[config.mk]
export PLATFORM = asap7
export DESIGN_NAME = muldiv_sequencer_flat
export DESIGN_NICKNAME = d
export VERILOG_FILES = /design/src/rtl/muldiv_pkg.sv /design/src/rtl/muldiv_if.sv /design/src/rtl/muldiv_step.sv /design/src/rtl/muldiv_sequencer.sv /design/src/flat_wrapper.sv
export SDC_FILE = /design/constraint.sdc
export NUM_CORES = 1
export LEC_CHECK = 0
export BUFFER_PORTS_ARGS = -buffer_cell BUFx2_ASAP7_75t_R
export CAP_MARGIN = 30
export CORE_AREA = 1 1 25.8 26
export CORNER = BC
export CTS_CLUSTER_DIAMETER = 50
export CTS_CLUSTER_SIZE = 24
export DETAILED_ROUTE_END_ITERATION = 12
export DIE_AREA = 0 0 26.8 27
export PLACE_DENSITY = 0.71
export SYNTH_ARGS = -nofsm -noshare
export SYNTH_HDL_FRONTEND = slang
export SYNTH_SLANG_ARGS = --single-unit
export TNS_END_PERCENT = 20
[constraint.sdc]
# times in ps, capacitances in fF
create_clock -name clk -period 480 [get_ports clk]
set_input_delay 72 -clock clk [delete_from_list [all_inputs] [get_ports clk]]
set_output_delay 72 -clock clk [all_outputs]
set_load 0.5 [all_outputs]
[src/rtl/muldiv_pkg.sv]
// rtl/muldiv_pkg.sv - shared types and constants for the mult/div engine
package muldiv_pkg;

    localparam int DEFAULT_WIDTH = 32;

    localparam logic OP_MULT = 1'b0;
    localparam logic OP_DIV  = 1'b1;

    typedef enum logic [1:0] {
        IDLE,
        RUN,
        FIX,
        DONE
    } state_t;

    // Cycles from the start-sampling edge to the done cycle of a normal operation.
    function automatic int latency(input int width = DEFAULT_WIDTH);
        return width + 2;
    endfunction

endpackage

[src/rtl/muldiv_if.sv]
// rtl/muldiv_if.sv - start/busy/done handshake and result bus of the mult/div engine
// master: control unit (drives start, op, a, b)
// slave:  muldiv_sequencer (drives busy, done, load_hi, load_lo, hi_out, lo_out, div_zero)
interface muldiv_if
    import muldiv_pkg::*;
#(
    parameter int WIDTH = DEFAULT_WIDTH
);
    logic             start;
    logic             op;
    logic [WIDTH-1:0] a;
    logic [WIDTH-1:0] b;
    logic             busy;
    logic             done;
    logic             load_hi;
    logic             load_lo;
    logic [WIDTH-1:0] hi_out;
    logic [WIDTH-1:0] lo_out;
    logic             div_zero;

    modport master (
        output start, op, a, b,
        input  busy, done, load_hi, load_lo, hi_out, lo_out, div_zero
    );

    modport slave (
        input  start, op, a, b,
        output busy, done, load_hi, load_lo, hi_out, lo_out, div_zero
    );

endinterface

[src/rtl/muldiv_step.sv]
// rtl/muldiv_step.sv - one shift-add (mult) or restoring shift-subtract (div) iteration
// op:       OP_MULT / OP_DIV
// acc_in:   accumulator (mult: partial product; div: {remainder, quotient})
// operand:  multiplicand magnitude (mult) or divisor magnitude (div)
// shift_in: next multiplier bit (mult) or next dividend bit (div), MSB first
// acc_out:  accumulator after this iteration
module muldiv_step
    import muldiv_pkg::*;
#(
    parameter int WIDTH = DEFAULT_WIDTH
) (
    input  logic               op,
    input  logic [2*WIDTH-1:0] acc_in,
    input  logic [WIDTH-1:0]   operand,
    input  logic               shift_in,
    output logic [2*WIDTH-1:0] acc_out
);

    // Remainder shifted left with the next dividend bit; one extra bit so the
    // compare against the divisor never overflows.
    logic [WIDTH:0] trial;

    always_comb begin
        acc_out = '0;
        trial   = {acc_in[2*WIDTH-1:WIDTH], shift_in};
        if (op == OP_MULT) begin
            acc_out = {acc_in[2*WIDTH-2:0], 1'b0}
                    + (shift_in ? {{WIDTH{1'b0}}, operand} : '0);
        end else if (trial >= {1'b0, operand}) begin
            // Difference is below the divisor, so it fits in WIDTH bits.
            acc_out = {trial[WIDTH-1:0] - operand, acc_in[WIDTH-2:0], 1'b1};
        end else begin
            acc_out = {trial[WIDTH-1:0], acc_in[WIDTH-2:0], 1'b0};
        end
    end

endmodule

[src/rtl/muldiv_sequencer.sv]
// rtl/muldiv_sequencer.sv - iterative signed mult/div engine with its own sequencer
// clk:   system clock, rising edge
// reset: synchronous, active-low
// bus:   muldiv_if slave (start/op/a/b in; busy/done/load_hi/load_lo/hi_out/lo_out/div_zero out)
module muldiv_sequencer
    import muldiv_pkg::*;
#(
    parameter int WIDTH = DEFAULT_WIDTH,
    parameter int CNT_W = $clog2(WIDTH)
) (
    input  logic     clk,
    input  logic     reset,
    muldiv_if.slave  bus
);

    state_t             state_q, state_d;
    logic               op_q;
    logic               sign_a_q;
    logic               sign_b_q;
    logic               dz_q;
    logic [WIDTH-1:0]   mag_a_q;     // shifted out MSB first, one bit per RUN cycle
    logic [WIDTH-1:0]   mag_b_q;
    logic [2*WIDTH-1:0] acc_q;
    logic [2*WIDTH-1:0] acc_step;
    logic [CNT_W-1:0]   cnt_q;
    logic [WIDTH-1:0]   hi_q;
    logic [WIDTH-1:0]   lo_q;

    logic [WIDTH-1:0]   a_mag;
    logic [WIDTH-1:0]   b_mag;
    logic               start_dz;

    // |0x80000000| wraps back to 0x80000000, which is the correct unsigned magnitude.
    assign a_mag    = bus.a[WIDTH-1] ? -bus.a : bus.a;
    assign b_mag    = bus.b[WIDTH-1] ? -bus.b : bus.b;
    assign start_dz = (bus.op == OP_DIV) && (bus.b == '0);

    muldiv_step #(
        .WIDTH (WIDTH)
    ) u_step (
        .op       (op_q),
        .acc_in   (acc_q),
        .operand  (mag_b_q),
        .shift_in (mag_a_q[WIDTH-1]),
        .acc_out  (acc_step)
    );

    always_ff @(posedge clk) begin
        if (!reset) begin
            state_q <= IDLE;
        end else begin
            state_q <= state_d;
        end
    end

    always_comb begin
        state_d      = state_q;
        bus.busy     = 1'b0;
        bus.done     = 1'b0;
        bus.load_hi  = 1'b0;
        bus.load_lo  = 1'b0;
        bus.div_zero = 1'b0;
        case (state_q)
            IDLE: begin
                if (bus.start) begin
                    state_d = start_dz ? DONE : RUN;
                end
            end
            RUN: begin
                bus.busy = 1'b1;
                if (cnt_q == '0) begin
                    state_d = FIX;
                end
            end
            FIX: begin
                bus.busy = 1'b1;
                state_d  = DONE;
            end
            DONE: begin
                bus.busy     = 1'b1;
                bus.done     = 1'b1;
                bus.load_hi  = !dz_q;
                bus.load_lo  = !dz_q;
                bus.div_zero = dz_q;
                state_d      = IDLE;
            end
            default: state_d = IDLE;
        endcase
    end

    always_ff @(posedge clk) begin
        if (!reset) begin
            op_q     <= OP_MULT;
            sign_a_q <= 1'b0;
            sign_b_q <= 1'b0;
            dz_q     <= 1'b0;
            mag_a_q  <= '0;
            mag_b_q  <= '0;
            acc_q    <= '0;
            cnt_q    <= '0;
            hi_q     <= '0;
            lo_q     <= '0;
        end else begin
            case (state_q)
                IDLE: begin
                    if (bus.start) begin
                        op_q     <= bus.op;
                        sign_a_q <= bus.a[WIDTH-1];
                        sign_b_q <= bus.b[WIDTH-1];
                        mag_a_q  <= a_mag;
                        mag_b_q  <= b_mag;
                        dz_q     <= start_dz;
                        cnt_q    <= CNT_W'(WIDTH - 1);
                        if (!start_dz) begin
                            acc_q <= '0;
                        end
                    end
                end
                RUN: begin
                    acc_q   <= acc_step;
                    mag_a_q <= {mag_a_q[WIDTH-2:0], 1'b0};
                    cnt_q   <= cnt_q - CNT_W'(1);
                end
                FIX: begin
                    if (op_q == OP_MULT) begin
                        {hi_q, lo_q} <= (sign_a_q ^ sign_b_q) ? -acc_q : acc_q;
                    end else begin
                        // Truncating division: remainder follows the dividend's sign.
                        lo_q <= (sign_a_q ^ sign_b_q) ? -acc_q[WIDTH-1:0] : acc_q[WIDTH-1:0];
                        hi_q <= sign_a_q ? -acc_q[2*WIDTH-1:WIDTH] : acc_q[2*WIDTH-1:WIDTH];
                    end
                end
                default: ;
            endcase
        end
    end

    assign bus.hi_out = hi_q;
    assign bus.lo_out = lo_q;

endmodule

[src/flat_wrapper.sv]
// flat-port wrapper written by rule: the top's interface ports become plain ports
module muldiv_sequencer_flat import muldiv_pkg::*;
#(
    parameter int WIDTH = DEFAULT_WIDTH,
    parameter int CNT_W = $clog2(WIDTH)
)
  (clk, reset, bus_start, bus_op, bus_a, bus_b, bus_busy, bus_done, bus_load_hi, bus_load_lo, bus_hi_out, bus_lo_out, bus_div_zero);
  muldiv_if #(.WIDTH(WIDTH)) bus_i ();
  input  logic clk;
  input  logic reset;
  input wire logic [$bits(bus_i.start)-1:0] bus_start;
  input wire logic [$bits(bus_i.op)-1:0] bus_op;
  input wire logic [$bits(bus_i.a)-1:0] bus_a;
  input wire logic [$bits(bus_i.b)-1:0] bus_b;
  output wire logic [$bits(bus_i.busy)-1:0] bus_busy;
  output wire logic [$bits(bus_i.done)-1:0] bus_done;
  output wire logic [$bits(bus_i.load_hi)-1:0] bus_load_hi;
  output wire logic [$bits(bus_i.load_lo)-1:0] bus_load_lo;
  output wire logic [$bits(bus_i.hi_out)-1:0] bus_hi_out;
  output wire logic [$bits(bus_i.lo_out)-1:0] bus_lo_out;
  output wire logic [$bits(bus_i.div_zero)-1:0] bus_div_zero;
  assign bus_i.start = bus_start;
  assign bus_i.op = bus_op;
  assign bus_i.a = bus_a;
  assign bus_i.b = bus_b;
  assign bus_busy = bus_i.busy;
  assign bus_done = bus_i.done;
  assign bus_load_hi = bus_i.load_hi;
  assign bus_load_lo = bus_i.load_lo;
  assign bus_hi_out = bus_i.hi_out;
  assign bus_lo_out = bus_i.lo_out;
  assign bus_div_zero = bus_i.div_zero;
  muldiv_sequencer #(.WIDTH(WIDTH), .CNT_W(CNT_W)) u_core (.clk(clk), .reset(reset), .bus(bus_i));
endmodule
**Word-level counts from Yosys, hierarchy flattened**

Cells that the tools add are included.
Widths: inputs -> output; s select.

- Flip-flop bits (word level): 203
- Latch bits: 0
- Bits in writable memories: 0
- Memory bits (read-only): 0
- Input port bits: 68
- Output and inout bits: 69
- Word-level logic and storage cells: 63
- Memories kept: 0

- Add/subtract/negate cells: 8
- Multipliers: 0
- Div/mod/pow operators: 0
- $lt $le $gt $ge: 1
- Equality and inequality tests: 6
- Shifts and indexed selects: 0
- Mux-type cells: 25
- Bitwise gates (word level): 1
- Reductions and logical operators: 11

Operators with widths:

| kind | count |
|---|---|
| $mux 64 | 5 |
| $mux 32 | 8 |
| $neg 32->32 | 4 |
| $pmux 64 s2 | 1 |
| $add 64x32->64 | 1 |
| $neg 64->64 | 1 |
| $pmux 32 s2 | 1 |
| $ge 33x32->1 | 1 |
| $logic_not 32->1 | 1 |
| $sub 32x32->32 | 1 |
| $pmux 5 s2 | 1 |
| $pmux 2 s4 | 1 |
| $mux 2 | 3 |
| $reduce_and 2->1 | 3 |
| $logic_not 5->1 | 1 |
| $mux 5 | 1 |
| $sub 5x1->5 const B | 1 |
| $eq 2x2->1 const B | 2 |
| $mux 1 | 4 |
| $ne 2x2->1 const B | 2 |
| $reduce_and 3->1 | 1 |
| $reduce_or 3->1 | 1 |
| $eq 2x1->1 const B | 1 |
| $logic_not 2->1 | 1 |
| other kinds (5) | 5 |

**Depth between registers and ports, before layout**

Gate-level depths: netlist (run 1).

- Depth after elaboration: 5
- Depth in mapped cells: 19
- Gate-level depth less buffers: 12

**Cells and area by module**

From an unflattened synthesis (run 1), not the netlist that was laid out.

- Cells, all modules: 2664
- Area, all modules: 308.498 µm²

Modules (own cells, without submodules):

| module | instances | cells each | area an instance (µm²) | sequential area each (µm²) |
|---|---|---|---|---|
| muldiv_sequencer | 1 | 1543 | 186.857 | 59.195 |
| muldiv_step | 1 | 1121 | 121.641 | 0.000 |

**Worst setup path after synthesis (run 1)**

OpenSTA, ideal clock, no wires.

- Path type: register -> register
- Start point: reg u_core.mag_a_q[31]
- End point: reg u_core.acc_q[51]
- Setup time: 15.1 ps
- Arrival time: 472.4 ps
- Required time: 464.9 ps
- Slack: -7.6 ps
- Cell stages (with the launch flop): 20
- Buffers on the path: 7
- Clock period less this slack: 487.6 ps
- Cells stage by stage: DFFHQNx1 -> BUFx2 -> BUFx2 -> BUFx2 -> BUFx2 -> BUFx2 -> BUFx2 -> OR2x2 -> FAx1 -> INVx1 -> AO21x1 -> AO221x1 -> AO32x1 -> BUFx2 -> AO21x1 -> AO211x2 -> NAND2x1 -> AND2x2 -> AND5x1 -> OA31x2

- Longest elaborated chain between the ends: 4
- Elaborated cells on any way between the ends: 7
- Classes of those cells: add/sub: 2; order compare: 1; mux: 4

Ends and longest elaborated chain:

| what | line | RTL |
|---|---|---|
| from (decl) | muldiv_sequencer.sv:21 | `logic [WIDTH-1:0] mag_a_q;` |
| from (signal assigned) | muldiv_sequencer.sv:110 | `mag_a_q <= a_mag;` |
| from (signal assigned) | muldiv_sequencer.sv:121 | `mag_a_q <= {mag_a_q[WIDTH-2:0], 1'b0};` |
| $mux 32, or another cell as far along | muldiv_step.sv:28 | `+ (shift_in ? {{WIDTH{1'b0}}, operand} : '0);` |
| $add 64x32->64 / $mux 64 (equally long branches) | muldiv_step.sv:28, muldiv_step.sv:29 |  |
| $mux 64 (*) | muldiv_step.sv:26 | `if (op == OP_MULT) begin` |
| $pmux 64 s2 (*) | muldiv_sequencer.sv:104 | `case (state_q)` |
| to (signal assigned) | muldiv_sequencer.sv:120 | `acc_q <= acc_step;` |
| to (decl) | muldiv_sequencer.sv:23 | `logic [2*WIDTH-1:0] acc_q;` |

Mark *: on every way between the ends. The rest lies on a longest branch, timed or not.
A chain may end at the register's enable or synchronous reset.

**Final worst setup path (run 1)**

- Start point: reg u_core.mag_a_q[31]
- End point: reg u_core.acc_q[32]

The elaborated chain is that of the path after synthesis.

==> impl_metrics.csv, run 1 <==
group,metric,value,unit
run_status,status,"completed",
hold_path,min_from,"bus_a[30]",
grt,gr-usage-all-layers,13.5,%
die,fp.dieArea,724,sq um
critical_path,rr_worst_depth,10,
clock_tree,clock-sinks,203,
clock_tree,postCtsSetupBuffers,0,
routing,wl_m4,1120,um
die,rows,92,
sta,fin_crit,411,ps
sta,max_slew_margin,29.2,%
die,ioPinCount,137,
routing,route.detailed.drc,0,
routing,ant_nets,0,
sta,grt_setup_unrepaired,"false",
clock_tree,htreeDepth,1,
synthesis,yosysTopAreaCellShare,19.6,%
clock_tree,cts_max_path_buffers,3,
synthesis,synth_top_area_cell,"DFFHQNx1",
power,ir_drop,3380,uV
critical_path,r2r-start,"u_core.mag_a_q[31]$_SDFFE_PN0P_",
critical_path,worstSetupPathType,"reg2reg",
sta,final_max_slew_viol_count,0,
clock_tree,clockRootBuffer,"BUFx8",
power,powerDensity,7000,mW/mm^2
sta,fmax,2430,MHz
layout,area_growth,2.59,%
grt,grt-ovfl-total,0,
routing,drtPass1Iterations,4,
critical_path,arrival,463,ps
synthesis,netlist_area,303,sq um
synthesis,synth_top_flop_cell,"DFFHQNx1",
synthesis,ys_seq_area_share,19.6,%
power,p_total,2.17,mW
grt,grt_pass1_vias,21900,
sta,skew,13.9,ps
flow_run,max_cap_violations,0,
sta,layout_setup_ws,69.1,ps
routing,wirelength_m2,2980,um
grt,grt_max_degree,70,
synthesis,ys_top_cells_by_count,"227 x BUFx2, 225 x AO21x1, 218 x XNOR2x2",
layout,drive_gt1_share,42.8,%
routing,dr_wl_m3,4280,um
sta,finalSetupViolCount,0,
clock_tree,clock_latency,72,ps
critical_path,cp_max_fo,22,
sta,hold_violations,0,
synthesis,synthArstFlopShare,0,%
synthesis,avgSynthCellArea,0.118,sq um
layout,final_cells,2731,
clock_tree,hold_buffers,0,
hold_path,hold_path.class,"in2reg",
synthesis,netlist_instances,2574,
synthesis,ys.warnings.count,1,
sta,fin_tns_setup,0,ps
placed_design,portBuffers,136,
layout,n_antenna_cell,0,
critical_path,crit_start,"u_core.mag_a_q[31]$_SDFFE_PN0P_",
clock_tree,cts-buffers-inserted,12,
critical_path,crit_path_start_kind,"register",
placed_design,placedCellCount,2713,
sta,holdWs,28.6,ps
die,core,614,sq um
die,dieHeight,27,um
placed_design,place_congestion,0.653,
synthesis,synth.most_common_cell,"BUFx2",
placed_design,pre_cts_ws,31.3,ps
routing,vias_per_cell,9.40,
clock_tree,cts_tree,"built",
sta,worst_pin_slew,227,ps
critical_path,required,532,ps
power,power_leakage,227,nW
routing,initialDrtViolationCount,708,
clock_tree,clk_pin_slew,13,ps
routing,routedWlPerCell,3.17,um
hold_path,worstHoldPathCells,3,
grt,grt_pass1_wl,12500,um
synthesis,synth_seq_cells,203,
die,initial_core_util,49.3,%
placed_design,hpwl,6570,um
synthesis,ys_top_cells_by_area,"DFFHQNx1 20%, XNOR2x2 12%, AO21x1 6.5%",
synthesis,yosys.cell_types.count,41,
synthesis,synth_nets,2644,
die,fp.dieW,26.8,um
layout,final_nets,2613,
clock_tree,cts_resized,0,
routing,routed_wl,8650,um
critical_path,end_kind,"register",
routing,vias,25700,
sta,min_period_over_period,85.6,%
area by class of cell:
class,count,area (sq um)
fillers,3155,304
multi-input cells,1939,218
flip-flops and latches,203,59.2
repair buffers,185,14.7
inverters,202,8.84
well taps,184,5.37
clock buffers,16,3.70
clock inverters,2,0.787
cells in the final DEF (no fill, tap or decap), types with 29 or more instances in the layout:
master	n
AND2x2	152
OA21x2	141
BUFx3	45
AND4x1	52
OR3x1	114
OR5x1	37
AOI21x1	56
XOR2x2	34
OR4x1	59
NOR2x1	54
MAJx2	41
XNOR2x2	218
AO21x1	224
NAND2x1	100
AND3x1	139
OAI21x1	29
OA211x2	137
DFFHQNx1	201
AO32x1	52
INVx1	202
BUFx2	139
OR2x2	95
OAI22x1	30
per-layer routing:
| layer | part of all wire [%] | vias to the layer above | GRT usage [%] |
|---|---|---|---|
| M6 | 0.012 | 2 | 0.00848 |
| M7 | 0.058 | - | 0.0694 |
| M2 | 34 | 14000 | 30.6 |
| M1 | - | 9201 | - |
| M4 | 13 | 248 | 3.54 |
| M3 | 49 | 2182 | 28.7 |
| M5 | 3.1 | 4 | 2.54 |
worst paths after layout:
kind	slack [ps]	endpoint
max	69	u_core.acc_q[32]$_SDFFE_PN0P_
min	29	u_core.mag_a_q[31]$_SDFFE_PN0P_
max reg2reg	69	u_core.acc_q[32]$_SDFFE_PN0P_
min reg2reg	50	u_core.mag_a_q[10]$_SDFFE_PN0P_
metrics by stage:
step | util, % | instance area (sq um)
3_5_place_dp | 49.8 | 306
3_3_place_gp | 49.7 | 305
4_1_cts | 50.6 | 311
6_report | 50.6 | 311
5_1_grt | 50.6 | 311
2_1_floorplan | - | 303
registers in the layout, indices dropped and copies added, names as in the netlist:
name               count
u_core.sign_a_q        1
u_core.mag_b_q        32
u_core.op_q            1
u_core.state_q         2
u_core.bus.lo_out     32
u_core.bus.hi_out     32
u_core.cnt_q           5
u_core.sign_b_q        1
u_core.dz_q            1
u_core.acc_q          64
u_core.mag_a_q        32
logic make-up after synthesis:
group                      after synthesis  share of synthesized area (%)
buffers and inverters                  432                           8.48
and+or+nand+nor                        837                           25.6
adders and majority gates               43                           1.91
DFF                                    203                           19.6
AOI/OAI and AO/OA                      807                           31.1
xor gates and xnor gates               252                           13.4
power by group:
part	total, mW	leakage, nW	switching (mW)	internal [mW]
sequential	0.787	33.3	0.0845	0.702
combinational	0.920	190	0.447	0.473
clock	0.467	3.93	0.249	0.218
worst max-delay path, stage by stage, from the launching register on:
cell	delay [ps]
DFFHQNx3	65
INVx1	68
OA31x2	45
OA31x2	23
OAI21x1	12
AO21x1	27
NAND2x1	19
AOI21x1	43
OA211x2	40
OR5x1	32
OAI21x1	7
Note: power is estimated with default switching activity, not from simulation.
==> run 2: changes to the inputs <==
Settings changed: ABC_AREA set to 1, CORE_AREA 1 1 25.8 26 to 1 1 27.3 27.5, DIE_AREA 0 0 26.8 27 to 0 0 28.3 28.5.
==> impl_metrics.csv, run 2 <==
group,metric,value,unit
sta,hold_violations,0,
die,fp.dieW,28.3,um
clock_tree,clockRootBuffer,"BUFx8",
clock_tree,postCtsSetupBuffers,0,
synthesis,ys_top_cells_by_area,"DFFHQNx1 17%, AOI21x1 11%, XOR2x2 9.6%",
critical_path,end_kind,"register",
critical_path,required,531,ps
power,power_leakage,241,nW
die,rows,97,
synthesis,ys_top_cells_by_count,"423 x INVx1, 340 x NAND2x1, 326 x AOI21x1",
layout,final_area,352,sq um
synthesis,synth.most_common_cell,"INVx1",
layout,regMostFlops,"u_core.acc_q",
layout,area_growth,3.01,%
layout,largest_register_ffs,64,
critical_path,crit_path_start_kind,"register",
synthesis,ys_seq_area_share,17.3,%
sta,final_max_slew_viol_count,0,
power,ir_drop,4210,uV
power,p_total,2.77,mW
synthesis,synth_seq_cells,203,
synthesis,avgSynthCellArea,0.111,sq um
clock_tree,hold_buffers,0,
synthesis,netlist_instances,3090,
grt,grt_pass1_vias,23500,
die,core,687,sq um
sta,fin_tns_setup,0,ps
sta,fin_crit,377,ps
routing,vias,26300,
grt,grt-ovfl-total,0,
sta,worst_pin_slew,247,ps
die,initial_core_util,49.8,%
routing,drtPass1Iterations,4,
sta,grt_setup_unrepaired,"false",
sta,max_slew_margin,22.8,%
placed_design,placed_area,348,sq um
routing,initialDrtViolationCount,522,
synthesis,synth_top_flop_cell,"DFFHQNx1",
routing,ant_nets,0,
clock_tree,cts_resized,0,
clock_tree,cts_tree,"built",
layout,drive_gt1_share,28.1,%
routing,route.detailed.drc,0,
sta,fmax,2660,MHz
run_status,status,"completed",
synthesis,ys.warnings.count,1,
synthesis,yosysTopAreaCellShare,17.3,%
layout,n_antenna_cell,0,
synthesis,netlist_area,342,sq um
placed_design,portBuffers,136,
hold_path,hold_path.class,"in2reg",
die,fp.dieArea,807,sq um
synthesis,synth_top_area_cell,"DFFHQNx1",
flow_run,max_cap_violations,0,
clock_tree,clock-sinks,203,
sta,skew,8.49,ps
layout,nFillCells,3529,
layout,final_cell_mix,"419 x INVx1, 340 x NAND2x1, 326 x AOI21x1",
layout,layout_commonest_cell,"INVx1",
power,powerDensity,7860,mW/mm^2
clock_tree,clk_pin_slew,16,ps
die,ioPinCount,137,
critical_path,arrival,428,ps
clock_tree,cts_max_path_buffers,3,
synthesis,yosys.cell_types.count,47,
layout,final_nets,3181,
critical_path,worstSetupPathType,"reg2reg",
critical_path,cp_max_fo,16,
sta,finalSetupViolCount,0,
grt,gr-usage-all-layers,12.9,%
synthesis,synthArstFlopShare,0,%
clock_tree,cts-buffers-inserted,12,
sta,min_period_over_period,78.5,%
routing,routedWlPerCell,2.65,um
routing,vias_per_cell,7.83,
synthesis,synth_nets,3160,
clock_tree,clock_latency,66,ps
grt,grt_max_degree,70,
clock_tree,htreeDepth,1,
routing,routed_wl,8890,um
grt,grt_pass1_wl,13300,um
die,dieHeight,28.5,um
placed_design,place_congestion,0.666,
placed_design,hpwl,7310,um
## run 2: changes by cell type in the layout (fill, tap and decap cells not counted), sizes merged, moves of 44 or more
cell	change
OR4	-44
OR2	-82
AND3	-45
AOI21	+270
OA21	+52
NAND2	+270
XOR2	+172
AO32	-51
XNOR2	-182
OR3	-113
OA211	-129
OAI21	+199
NOR2	+280
INV	+250
## run 2: cells by family (layout without fill, tap and decap cells)
family                   after synthesis  count (layout)  share of synthesized area, %
buffers and inverters                612             634                          10.2
AO/OA/AOI/OAI                        993             993                          31.4
AND/OR/NAND/NOR                     1038            1038                          29.6
flip-flops                           203             203                          17.3
XOR/XNOR                             242             242                          11.4
adder cells (fa/ha/maj)                2               2                         0.119
## run 2: where the power goes
part / total (mW) / internal [mW] / switching (mW)
Sequential: 0.854 / 0.755 / 0.0988
Clock: 0.461 / 0.224 / 0.237
Combinational: 1.45 / 0.652 / 0.801
Total: 2.77 / 1.63 / 1.14
## run 2: layout make-up
type	instances	area, sq um	share of cell area (%)
multi-input combinational	2275	248	70.4
sequential	203	59.2	16.8
inverter	452	20.4	5.80
timing repair buffer	167	13.4	3.79
tap	243	7.09	2.01
clock buffer	14	3.81	1.08
clock inverter	1	0.408	0.116
## run 2: worst paths after layout
path                                    from                       endpoint  slack [ps]  depth (start not counted)
max          u_core.mag_a_q[31]$_SDFFE_PN0P_  u_core.acc_q[59]$_SDFFE_PN0P_         103                         15
min                                   bus_op       u_core.op_q$_SDFFE_PN0P_          26                          2
max reg2reg  u_core.mag_a_q[31]$_SDFFE_PN0P_  u_core.acc_q[59]$_SDFFE_PN0P_         103                         15
min reg2reg     u_core.cnt_q[4]$_SDFFE_PN0P_   u_core.cnt_q[4]$_SDFFE_PN0P_          45                          2
## run 2: through the flow
stage | cells | hold slack (ps) | worst slack [ps] | utilization, %
after floorplan | 3090 | 43.6 | 146 | -
after detailed placement | 3340 | 44.8 | 109 | 50.6
after global placement | 3338 | 44.5 | 115 | 50.6
final | 3355 | 26.3 | 103 | 51.2
after CTS | 3355 | 21.8 | 110 | 51.2
after global routing | 3355 | 22.5 | 91.1 | 51.2
## run 2: critical path, stage by stage, from the launching register on
cell,delay (ps)
DFFHQNx2,83
BUFx3,43
NOR2x2,23
XOR2x2,31
NAND2x1,16
NOR2x2,14
INVx1,9
NOR2x1,18
INVx1,11
OAI21x1,22
INVx1,17
AOI21x1,14
OAI21x1,9
AOI21x1,12
OAI21x1,12
AOI21x1,13
## run 2: metal layers
layer	wire (um)	global-route usage, %	part of all wire [%]
M7	3	0	0.034
M2	3300	30.5	37
M3	4260	25.9	48
M5	289	2.61	3.3
M4	1030	3.66	12
M6	1	0	0.011
